--- src/rtl/conv_row_sequencer.sv ---
// conv_row_sequencer: run-time-K control sequencer for the binary
// convolution engine (addressing, row/column counters, strobes).
module conv_row_sequencer #(
  parameter int          ADDR_W   = 12,
  parameter int          KMAX     = 5,
  parameter int          RD_LAT   = 2,
  parameter int          CONV_LAT = 2,
  parameter logic [15:0] END_MARK = 16'h00FF
) (
  input  logic              clk,
  input  logic              reset_b,
  input  logic              dut_run,
  output logic              dut_busy,
  output logic [ADDR_W-1:0] dut_sram_read_address,
  input  logic [15:0]       sram_dut_read_data,
  output logic [ADDR_W-1:0] dut_wmem_read_address,
  input  logic [15:0]       wmem_dut_read_data,
  output logic [2:0]        k_dim,
  output logic              weight_load,
  output logic              row_load,
  output logic              conv_go,
  output logic [3:0]        col_idx,
  output logic              dut_sram_write_enable,
  output logic [ADDR_W-1:0] dut_sram_write_address,
  output logic              cfg_err
);

  typedef enum logic [3:0] {
    S_IDLE, S_HDR, S_CHECK, S_FILL, S_SWEEP,
    S_DRAIN, S_WRITE, S_ADV, S_SKIP, S_NEXT
  } state_t;

  typedef struct packed {
    logic row;
    logic wbits;
    logic wk;
    logic ncols;
    logic nrows;
  } tag_t;

  localparam tag_t T_NONE = 5'b00000;
  localparam tag_t T_HDR0 = 5'b00101;
  localparam tag_t T_HDR1 = 5'b01010;
  localparam tag_t T_ROW  = 5'b10000;

  localparam logic [2:0] KMAX_K     = 3'(KMAX);
  localparam logic [7:0] DRAIN_LAST = 8'(CONV_LAT - 1);

  state_t            state;
  tag_t              tpipe [RD_LAT];
  tag_t              cur;
  logic              hcnt;
  logic [ADDR_W-1:0] base;
  logic [ADDR_W-1:0] nxt_base;
  logic [ADDR_W-1:0] rptr;
  logic [15:0]       nrows;
  logic [15:0]       ncols;
  logic [15:0]       orow;
  logic [2:0]        icnt;
  logic [2:0]        lcnt;
  logic [3:0]        col_last;
  logic [7:0]        dcnt;
  logic              cfg_bad;
  logic              unused;

  // cur is the tag of the data on the read buses this cycle
  assign weight_load = cur.wbits;
  assign row_load    = cur.row;

  assign cfg_bad = (k_dim == 3'd0)
                || (k_dim > KMAX_K)
                || (ncols > 16'd16)
                || (16'(k_dim) > nrows)
                || (16'(k_dim) > ncols);

  assign unused = &{1'b0, wmem_dut_read_data[15:3]};

  always_ff @(posedge clk or negedge reset_b) begin
    if (!reset_b) begin
      state                  <= S_IDLE;
      for (int i = 0; i < RD_LAT; i++) tpipe[i] <= T_NONE;
      cur                    <= T_NONE;
      hcnt                   <= 1'b0;
      base                   <= '0;
      nxt_base               <= '0;
      rptr                   <= '0;
      nrows                  <= '0;
      ncols                  <= '0;
      orow                   <= '0;
      icnt                   <= '0;
      lcnt                   <= '0;
      col_last               <= '0;
      dcnt                   <= '0;
      dut_busy               <= 1'b0;
      dut_sram_read_address  <= '0;
      dut_wmem_read_address  <= '0;
      k_dim                  <= '0;
      conv_go                <= 1'b0;
      col_idx                <= '0;
      dut_sram_write_enable  <= 1'b0;
      dut_sram_write_address <= '0;
      cfg_err                <= 1'b0;
    end else begin
      tpipe[0] <= T_NONE;
      for (int i = 1; i < RD_LAT; i++) tpipe[i] <= tpipe[i-1];
      cur <= tpipe[RD_LAT-1];
      if (cur.wk) k_dim <= wmem_dut_read_data[2:0];

      unique case (state)
        S_IDLE: begin
          if (dut_run) begin
            dut_busy               <= 1'b1;
            base                   <= '0;
            dut_sram_read_address  <= '0;
            dut_wmem_read_address  <= '0;
            dut_sram_write_address <= '0;
            cfg_err                <= 1'b0;
            tpipe[0]               <= T_HDR0;
            hcnt                   <= 1'b1;
            state                  <= S_HDR;
          end
        end

        S_HDR: begin
          if (hcnt) begin
            dut_sram_read_address <= base + ADDR_W'(1);
            dut_wmem_read_address <= ADDR_W'(1);
            tpipe[0]              <= T_HDR1;
            hcnt                  <= 1'b0;
          end
          if (cur.nrows) begin
            if (sram_dut_read_data == END_MARK) begin
              // drop the header reads still in flight
              dut_busy <= 1'b0;
              state    <= S_IDLE;
              for (int i = 0; i < RD_LAT; i++) tpipe[i] <= T_NONE;
              cur      <= T_NONE;
            end else begin
              nrows    <= sram_dut_read_data;
              nxt_base <= base + ADDR_W'(2)
                        + ADDR_W'(sram_dut_read_data);
            end
          end
          if (cur.ncols) begin
            ncols <= sram_dut_read_data;
            state <= S_CHECK;
          end
        end

        S_CHECK: begin
          if (cfg_bad) begin
            cfg_err <= 1'b1;
            state   <= S_SKIP;
          end else begin
            rptr     <= base + ADDR_W'(2);
            icnt     <= '0;
            lcnt     <= '0;
            col_last <= 4'(ncols - 16'(k_dim));
            orow     <= nrows - 16'(k_dim);
            state    <= S_FILL;
          end
        end

        S_FILL: begin
          if (icnt != k_dim) begin
            dut_sram_read_address <= rptr;
            rptr                  <= rptr + ADDR_W'(1);
            icnt                  <= icnt + 3'd1;
            tpipe[0]              <= T_ROW;
          end
          if (cur.row) begin
            lcnt <= lcnt + 3'd1;
            if (lcnt == k_dim - 3'd1) begin
              conv_go <= 1'b1;
              col_idx <= '0;
              state   <= S_SWEEP;
            end
          end
        end

        S_SWEEP: begin
          if (col_idx == col_last) begin
            conv_go <= 1'b0;
            dcnt    <= '0;
            if (CONV_LAT == 0) begin
              dut_sram_write_enable <= 1'b1;
              state                 <= S_WRITE;
            end else begin
              state <= S_DRAIN;
            end
          end else begin
            col_idx <= col_idx + 4'd1;
          end
        end

        S_DRAIN: begin
          if (dcnt == DRAIN_LAST) begin
            dut_sram_write_enable <= 1'b1;
            state                 <= S_WRITE;
          end else begin
            dcnt <= dcnt + 8'd1;
          end
        end

        S_WRITE: begin
          dut_sram_write_enable  <= 1'b0;
          dut_sram_write_address <= dut_sram_write_address + ADDR_W'(1);
          if (orow == 16'd0) begin
            state <= S_NEXT;
          end else begin
            orow                  <= orow - 16'd1;
            dut_sram_read_address <= rptr;
            rptr                  <= rptr + ADDR_W'(1);
            tpipe[0]              <= T_ROW;
            state                 <= S_ADV;
          end
        end

        S_ADV: begin
          if (cur.row) begin
            conv_go <= 1'b1;
            col_idx <= '0;
            state   <= S_SWEEP;
          end
        end

        S_SKIP: state <= S_NEXT;

        S_NEXT: begin
          base                  <= nxt_base;
          dut_sram_read_address <= nxt_base;
          dut_wmem_read_address <= '0;
          tpipe[0]              <= T_HDR0;
          hcnt                  <= 1'b1;
          state                 <= S_HDR;
        end

        default: state <= S_IDLE;
      endcase
    end
  end

endmodule

--- config.mk ---
export PLATFORM = asap7
export DESIGN_NAME = conv_row_sequencer
export DESIGN_NICKNAME = d
export VERILOG_FILES = /design/src/rtl/conv_row_sequencer.sv
export SDC_FILE = /design/constraint.sdc
export NUM_CORES = 1
export LEC_CHECK = 0
export ABC_AREA = 1
export ABC_CLOCK_PERIOD_IN_PS = 620
export BUFFER_PORTS_ARGS = -buffer_cell BUFx2_ASAP7_75t_R
export CORE_MARGIN = 1.5
export CORE_UTILIZATION = 60
export CORNER = BC
export CTS_CLUSTER_SIZE = 40
export DETAILED_ROUTE_END_ITERATION = 16
export PLACE_DENSITY_LB_ADDON = 0.3
export SLEW_MARGIN = 20
export SYNTH_ARGS = -nofsm -noshare
export SYNTH_HDL_FRONTEND = slang
export SYNTH_SLANG_ARGS = --single-unit
--- constraint.sdc ---
# times in ps, capacitances in fF
create_clock -name clk -period 620 [get_ports clk]
set_input_delay 124 -clock clk [delete_from_list [all_inputs] [get_ports clk]]
set_output_delay 124 -clock clk [all_outputs]
set_load 2 [all_outputs]
==> impl_metrics.env, run 1 <==
export IMPL_status="finished clean"
export IMPL_syn_inst=1137
export IMPL_ys_top_cells_by_count="INVx1 (166), DFFASRHQNx1 (152), NOR2x1 (129)"
export IMPL_syn_area_sq_um=149
export IMPL_cts_sinks=152
export IMPL_diodes=0
export IMPL_h_tree_depth=4
export IMPL_dr_pass1_iters=6
export IMPL_fin_crit_sh_pct=64.0
export IMPL_clockBufferDepth=2
export IMPL_cp_cell_sequence="INVx3 > OR4x1 > BUFx3 > NAND2x2 > AOI21x1 > OR4x1 > AOI21x1 > INVx3 > NOR2x1 > AO21x2"
export IMPL_dominantRegCellSynth="DFFASRHQNx1"
export IMPL_area_growth_pct=10.8
export IMPL_io_buffers=59
export IMPL_maxCapViolations=0
export IMPL_ant_nets=0
export IMPL_grtUsageTotal_pct=10.3
export IMPL_die_height_um=18.7
export IMPL_clk_latency_ps=67
export IMPL_ctsResizeCount=0
export IMPL_cts_buffers_inserted=17
export IMPL_yosysMostFrequentCell="INVx1"
export IMPL_powerDensity_nw_per_um2=13600
export IMPL_crit_type="reg2reg"
export IMPL_die_area_sq_um=351
export IMPL_synth_cell_types=44
export IMPL_min_period_ps=397
export IMPL_fin_area_sq_um=165
export IMPL_cts_setup_buffers=0
export IMPL_slew_headroom_pct=33.4
export IMPL_yosys_warnings=1
export IMPL_gp_congestion=0.556
export IMPL_layout_drive_gt1_share_pct=17.9
export IMPL_place_area_sq_um=160
export IMPL_ioPinCount=84
export IMPL_grt_remaining_overflow=0
export IMPL_worst_pin_slew_ps=213
export IMPL_hold_viol_final=0
export IMPL_tns_ps=0
export IMPL_ir_drop_mv=4.63
export IMPL_post_dp_hpwl_um=2250
export IMPL_arrival_ps=444
export IMPL_fin_nets=1373
export IMPL_synth_top_area_share_pct=38.8
export IMPL_finClkSkew_ps=8.23
export IMPL_core_sq_um=242
export IMPL_detail_route_drc_violations=0
export IMPL_grt_max_degree=80
export IMPL_viasPerCell=7.11
export IMPL_via_count=10400
export IMPL_rsz0062_at_grt="false"
export IMPL_wl_per_cell_um=1.99
export IMPL_synth_top_cells_by_area="DFFASRHQNx1 (39%), NOR2x1 (7.6%), AO21x1 (6.8%)"
export IMPL_postSynth_asyncResetShare_pct=100
export IMPL_min_path_type="reg2reg"
export IMPL_clk_root_buffer_cell="BUFx4"
export IMPL_path_max_fanout=27
export IMPL_chipWidth_um=18.7
export IMPL_crit_slowest_cell="DFFASRHQNx1"
export IMPL_ys_seq_area_share_pct=38.8
export IMPL_grt_pass1_wl_um=4650
export IMPL_start_kind="flip-flop"
export IMPL_ys_ff_latch=152
export IMPL_avgSynthCellArea_sq_um=0.131
export IMPL_fmaxAchievable_mhz=2520
export IMPL_drt_total_wl_um=2900
export IMPL_seq_area_sq_um=57.6
export IMPL_p_leak_nw=84.9
export IMPL_start_util_pct=61.4
export IMPL_cp_end_kind="flip-flop"
export IMPL_rows=57
export IMPL_ctsHoldBuffers=0
export IMPL_crit_required_ps=668
export IMPL_drv_slew=0
export IMPL_drt_iter0_markers=297
export IMPL_setup_violations_final=0
export IMPL_cts_tree="built"
export IMPL_slowest_delay_ps=71
export IMPL_multi_input_area_sq_um=79.1
export IMPL_synth_top_area_cell="DFFASRHQNx1"
export IMPL_path_clk_slew_ps=13
export IMPL_nFillCells=1290
export IMPL_grt_pass1_vias=9293
## routing by layer
layer / part of all wire, % / vias to the layer above / GRT usage [%] / routed length [um]
M2: 38 / 5705 / 25.6 / 1090
M3: 49 / 691 / 20.7 / 1420
M7: 0 / - / 0 / 0
M5: 1.9 / 0 / 1.99 / 54
M4: 12 / 57 / 1.91 / 340
M6: 0 / 0 / 0 / 0
M1: - / 3915 / - / -
## cells in the final DEF (no fill, tap or decap), drive strengths merged, types with 9 or more instances in the layout
cell type and instances:
DFFASRHQN 152, INV 186, NOR2 135, AND4 13, AND3 64, BUF 82, AO32 18, AOI21 47
OR4 15, NAND3 12, NAND2 118, OA21 35, TIELO 11, AO21 121, XOR2 37, XNOR2 9
AND2 31, OAI21 68, TIEHI 152, NOR3 10
## logic make-up after synthesis
family / count (synthesis) / synth area share [%]
flip-flops: 152 / 38.8
AND/OR/NAND/NOR: 403 / 25.8
XOR/XNOR: 46 / 4.98
other: 2 / 0.0589
AO/OA/AOI/OAI: 305 / 21.5
adder cells (fa/ha/maj): 7 / 0.962
buffers and inverters: 222 / 7.87
## sequential cells by signal, summed over array words and instances, names as in the netlist, 2 cells and up
register,flops
nrows,16
ncols,16
col_last,4
tpipe,6
rptr,12
state,4
dcnt,8
cur,2
base,12
nxt_base,12
k_dim,3
dut_sram_write_address,12
col_idx,4
orow,16
icnt,3
lcnt,3
dut_sram_read_address,12
## path summary, 6_finish.rpt
path,start,to,slack (ps),cells after the start
max,state[0],dut_sram_read_address[9],223,10
max in group asynchronous,reset_b,col_idx[1],390,2
min,tpipe[9],tpipe[4],35,1
min in group asynchronous,reset_b,nxt_base[8],77,1
min reg2reg,tpipe[9],tpipe[4],35,1
max reg2reg,state[0],dut_sram_read_address[9],223,10
## power by group
group          internal [mW]  leakage, nW  switching [mW]
clock network          0.189         4.56           0.158
registers              0.518         16.5           0.176
logic                  0.521         63.9           0.677
total                   1.23         84.9            1.01
## worst max-delay path, delay by kind of cell (launching register included)
family,cells,cell delay [ps]
simple gates,4,124
buf+inv,3,89
compound gates,3,81
flops,1,71
## cell type report
| class | count | share of cell area, % |
|---|---|---|
| Sequential cell | 152 | 35.0 |
| Multi-Input combinational cell | 761 | 48.1 |
| Inverter | 174 | 4.73 |
| Tie cell | 163 | 4.33 |
| Clock buffer | 20 | 2.37 |
| Clock inverter | 12 | 0.673 |
| Tap cell | 114 | 2.02 |
| Timing Repair Buffer | 62 | 2.82 |
## per-stage QoR
| stage | cells | hold WS [ps] | utilization [%] | worst slack, ps | power, mW |
|---|---|---|---|---|---|
| after global placement | 1426 | 35.9 | 66.0 | 193 | 1.88 |
| after floorplan | 1298 | 35.7 | - | 287 | 1.76 |
| after detailed placement | 1426 | 36.3 | 66.0 | 192 | 1.89 |
| after global routing | 1458 | 35.2 | 68.1 | 206 | 2.32 |
| final | 1458 | 35.1 | 68.1 | 223 | 2.24 |
| after CTS | 1458 | 34.8 | 68.1 | 223 | 2.24 |
Note: power is estimated with default switching activity, not from simulation.
==> inputs of run 2 (changes only) <==
--- a/config.mk
+++ b/config.mk
@@ -6,7 +6,7 @@
 export NUM_CORES = 1
 export LEC_CHECK = 0
 export ABC_AREA = 1
-export ABC_CLOCK_PERIOD_IN_PS = 620
+export ABC_CLOCK_PERIOD_IN_PS = 390
 export BUFFER_PORTS_ARGS = -buffer_cell BUFx2_ASAP7_75t_R
 export CORE_MARGIN = 1.5
 export CORE_UTILIZATION = 60
==> constraint.sdc (replaced) <==
# times in ps, capacitances in fF
create_clock -name clk -period 390 [get_ports clk]
set_input_delay 78 -clock clk [delete_from_list [all_inputs] [get_ports clk]]
set_output_delay 78 -clock clk [all_outputs]
set_load 2 [all_outputs]
==> impl_metrics.env, run 2 (synthesized netlist as in run 1, its figures left out) <==
export IMPL_clk_root_buffer_cell="BUFx4"
export IMPL_r2r_start="state[0]"
export IMPL_wl_m3_um=1440
export IMPL_grt_remaining_overflow=0
export IMPL_via_count=10600
export IMPL_cts_tree="built"
export IMPL_rows=57
export IMPL_ctsHoldBuffers=0
export IMPL_clockBufferDepth=2
export IMPL_die_area_sq_um=351
export IMPL_ant_nets=0
export IMPL_drt_iter0_markers=259
export IMPL_p_leak_nw=85.9
export IMPL_die_height_um=18.7
export IMPL_cts_setup_buffers=0
export IMPL_rr_worst_depth=8
export IMPL_fin_crit_sh_pct=88.2
export IMPL_tns_ps=0
export IMPL_path_clk_slew_ps=17
export IMPL_wl_m4_um=377
export IMPL_pwr_share_comb_pct=53.5
export IMPL_fmaxAchievable_mhz=2910
export IMPL_finalPower_mw=3.59
export IMPL_post_dp_hpwl_um=2270
export IMPL_crit_required_ps=439
export IMPL_chipWidth_um=18.7
export IMPL_min_period_ps=344
export IMPL_detail_route_drc_violations=0
export IMPL_ctsResizeCount=0
export IMPL_layout_drive_gt1_share_pct=18.4
export IMPL_cp_end_kind="flip-flop"
export IMPL_fin_area_sq_um=167
export IMPL_ioPinCount=84
export IMPL_gp_congestion=0.561
export IMPL_fin_nets=1381
export IMPL_crit_slowest_cell="DFFASRHQNx1"
export IMPL_min_path_cells=2
export IMPL_status="finished clean"
export IMPL_top_regs="ncols: 16 flops, nrows: 16 flops, orow: 16 flops"
export IMPL_grt_pass1_wl_um=4760
export IMPL_final_cell_mix="INVx1 (166), DFFASRHQNx1 (152), TIEHIx1 (152)"
export IMPL_clkPwrFrac_pct=16.0
export IMPL_path_max_fanout=26
export IMPL_finClkSkew_ps=5.49
export IMPL_hold_start="wmem_dut_read_data[2]"
export IMPL_worst_pin_slew_ps=179
export IMPL_start_util_pct=61.4
export IMPL_reg2reg_to="dut_sram_read_address[8]"
export IMPL_sequentialPowerShare_pct=30.5
export IMPL_clk_latency_ps=65
export IMPL_dr_pass1_iters=4
export IMPL_diodes=0
export IMPL_setup_violations_final=0
export IMPL_slew_headroom_pct=44.0
export IMPL_powerDensity_nw_per_um2=21500
export IMPL_wl_per_cell_um=2.03
export IMPL_min_path_type="in2reg"
export IMPL_cts_buffers_inserted=17
export IMPL_holdPathEnd="k_dim[2]"
export IMPL_maxCapViolations=0
export IMPL_start_kind="flip-flop"
export IMPL_netSwitchingFraction_pct=46.1
export IMPL_final_util_pct=69.2
export IMPL_area_growth_pct=12.7
export IMPL_viasPerCell=7.23
export IMPL_grt_max_degree=62
export IMPL_cts_sinks=152
export IMPL_drv_slew=0
export IMPL_slowest_delay_ps=71
export IMPL_h_tree_depth=4
export IMPL_cp_cell_sequence="INVx3 > OR4x1 > NAND2x2 > BUFx3 > INVx1 > OA211x2 > NAND2x1 > OA21x2"
export IMPL_switching_power_mw=1.66
export IMPL_io_buffers=59
export IMPL_rrSetupSlack_ps=46
export IMPL_whs_ps=23.7
export IMPL_hold_viol_final=0
export IMPL_rsz0062_at_grt="false"
export IMPL_wl_m2_um=1100
export IMPL_intPower_mw=1.94
export IMPL_arrival_ps=393
export IMPL_core_sq_um=242
export IMPL_drt_total_wl_um=2970
export IMPL_place_area_sq_um=160
export IMPL_grtUsageTotal_pct=10.4
export IMPL_crit_type="reg2reg"
export IMPL_grt_pass1_vias=9465
export IMPL_final_common_cell="INVx1"
export IMPL_ir_drop_mv=8.56
run 2: cell types whose count changed in the layout (fill, tap and decap cells not counted):
cell	change
CKINVDCx6p67	+4
CKINVDCx8	+3
INVx5	-3
BUFx12	-2
BUFx3	+7
INVx3	-2
CKINVDCx5p33	+2
BUFx2	-1
BUFx6f	+1
INVx4	-1
run 2: power groups by stage:
| stage | clock [mW] | combinational [mW] | sequential, mW |
|---|---|---|---|
| 5_1_grt | 0.596 | 2.01 | 1.11 |
| 3_3_place_gp | 0 | 1.89 | 1.10 |
| 6_report | 0.574 | 1.92 | 1.10 |
| 2_1_floorplan | 0 | 1.77 | 1.04 |
| 4_1_cts | 0.576 | 1.92 | 1.09 |
| 3_5_place_dp | 0 | 1.91 | 1.10 |
run 2: worst max-delay path by stage:
stage              from                  endpoint  cells past startpoint
2_1_floorplan  k_dim[0]                  orow[10]                     17
3_3_place_gp   k_dim[1]                  rptr[11]                     13
3_5_place_dp   k_dim[1]                  rptr[11]                     13
4_1_cts        k_dim[1]                  rptr[11]                     13
5_1_grt        state[0]  dut_sram_read_address[8]                      8
6_report       state[0]  dut_sram_read_address[8]                      8
run 2: layout make-up:
class | instances | area [sq um]
inverter | 174 | 7.79
fill | 1207 | 74.5
multi-input combinational | 761 | 79.1
timing repair buffer | 70 | 5.39
clock buffer | 17 | 3.37
clock inverter | 15 | 3.57
tap | 114 | 3.32
tie | 163 | 7.13
sequential | 152 | 57.6
run 2: layer usage:
metal / up-vias / global-route usage [%] / part of all wire, %
M4: 55 / 2.28 / 13
M3: 742 / 20.5 / 48
M1: 3932 / - / -
M7: - / 0 / 0
M2: 5873 / 26.2 / 37
M6: 0 / 0 / 0
M5: 0 / 2.07 / 2.1
run 2: critical path, delay by kind of cell, from the launching register on:
family / cells / cell delay [ps]
DFF: 1 / 71
buffers and inverters: 3 / 109
AOI/OAI and AO/OA: 2 / 55
and+or+nand+nor: 3 / 76
run 2: metrics by stage:
stage | setup WS (ps) | std cells
global route | 42.0 | 1466
finish | 46.0 | 1466
CTS | 57.3 | 1466
global placement | 62.6 | 1434
floorplan | 89.5 | 1298
detailed placement | 60.3 | 1434
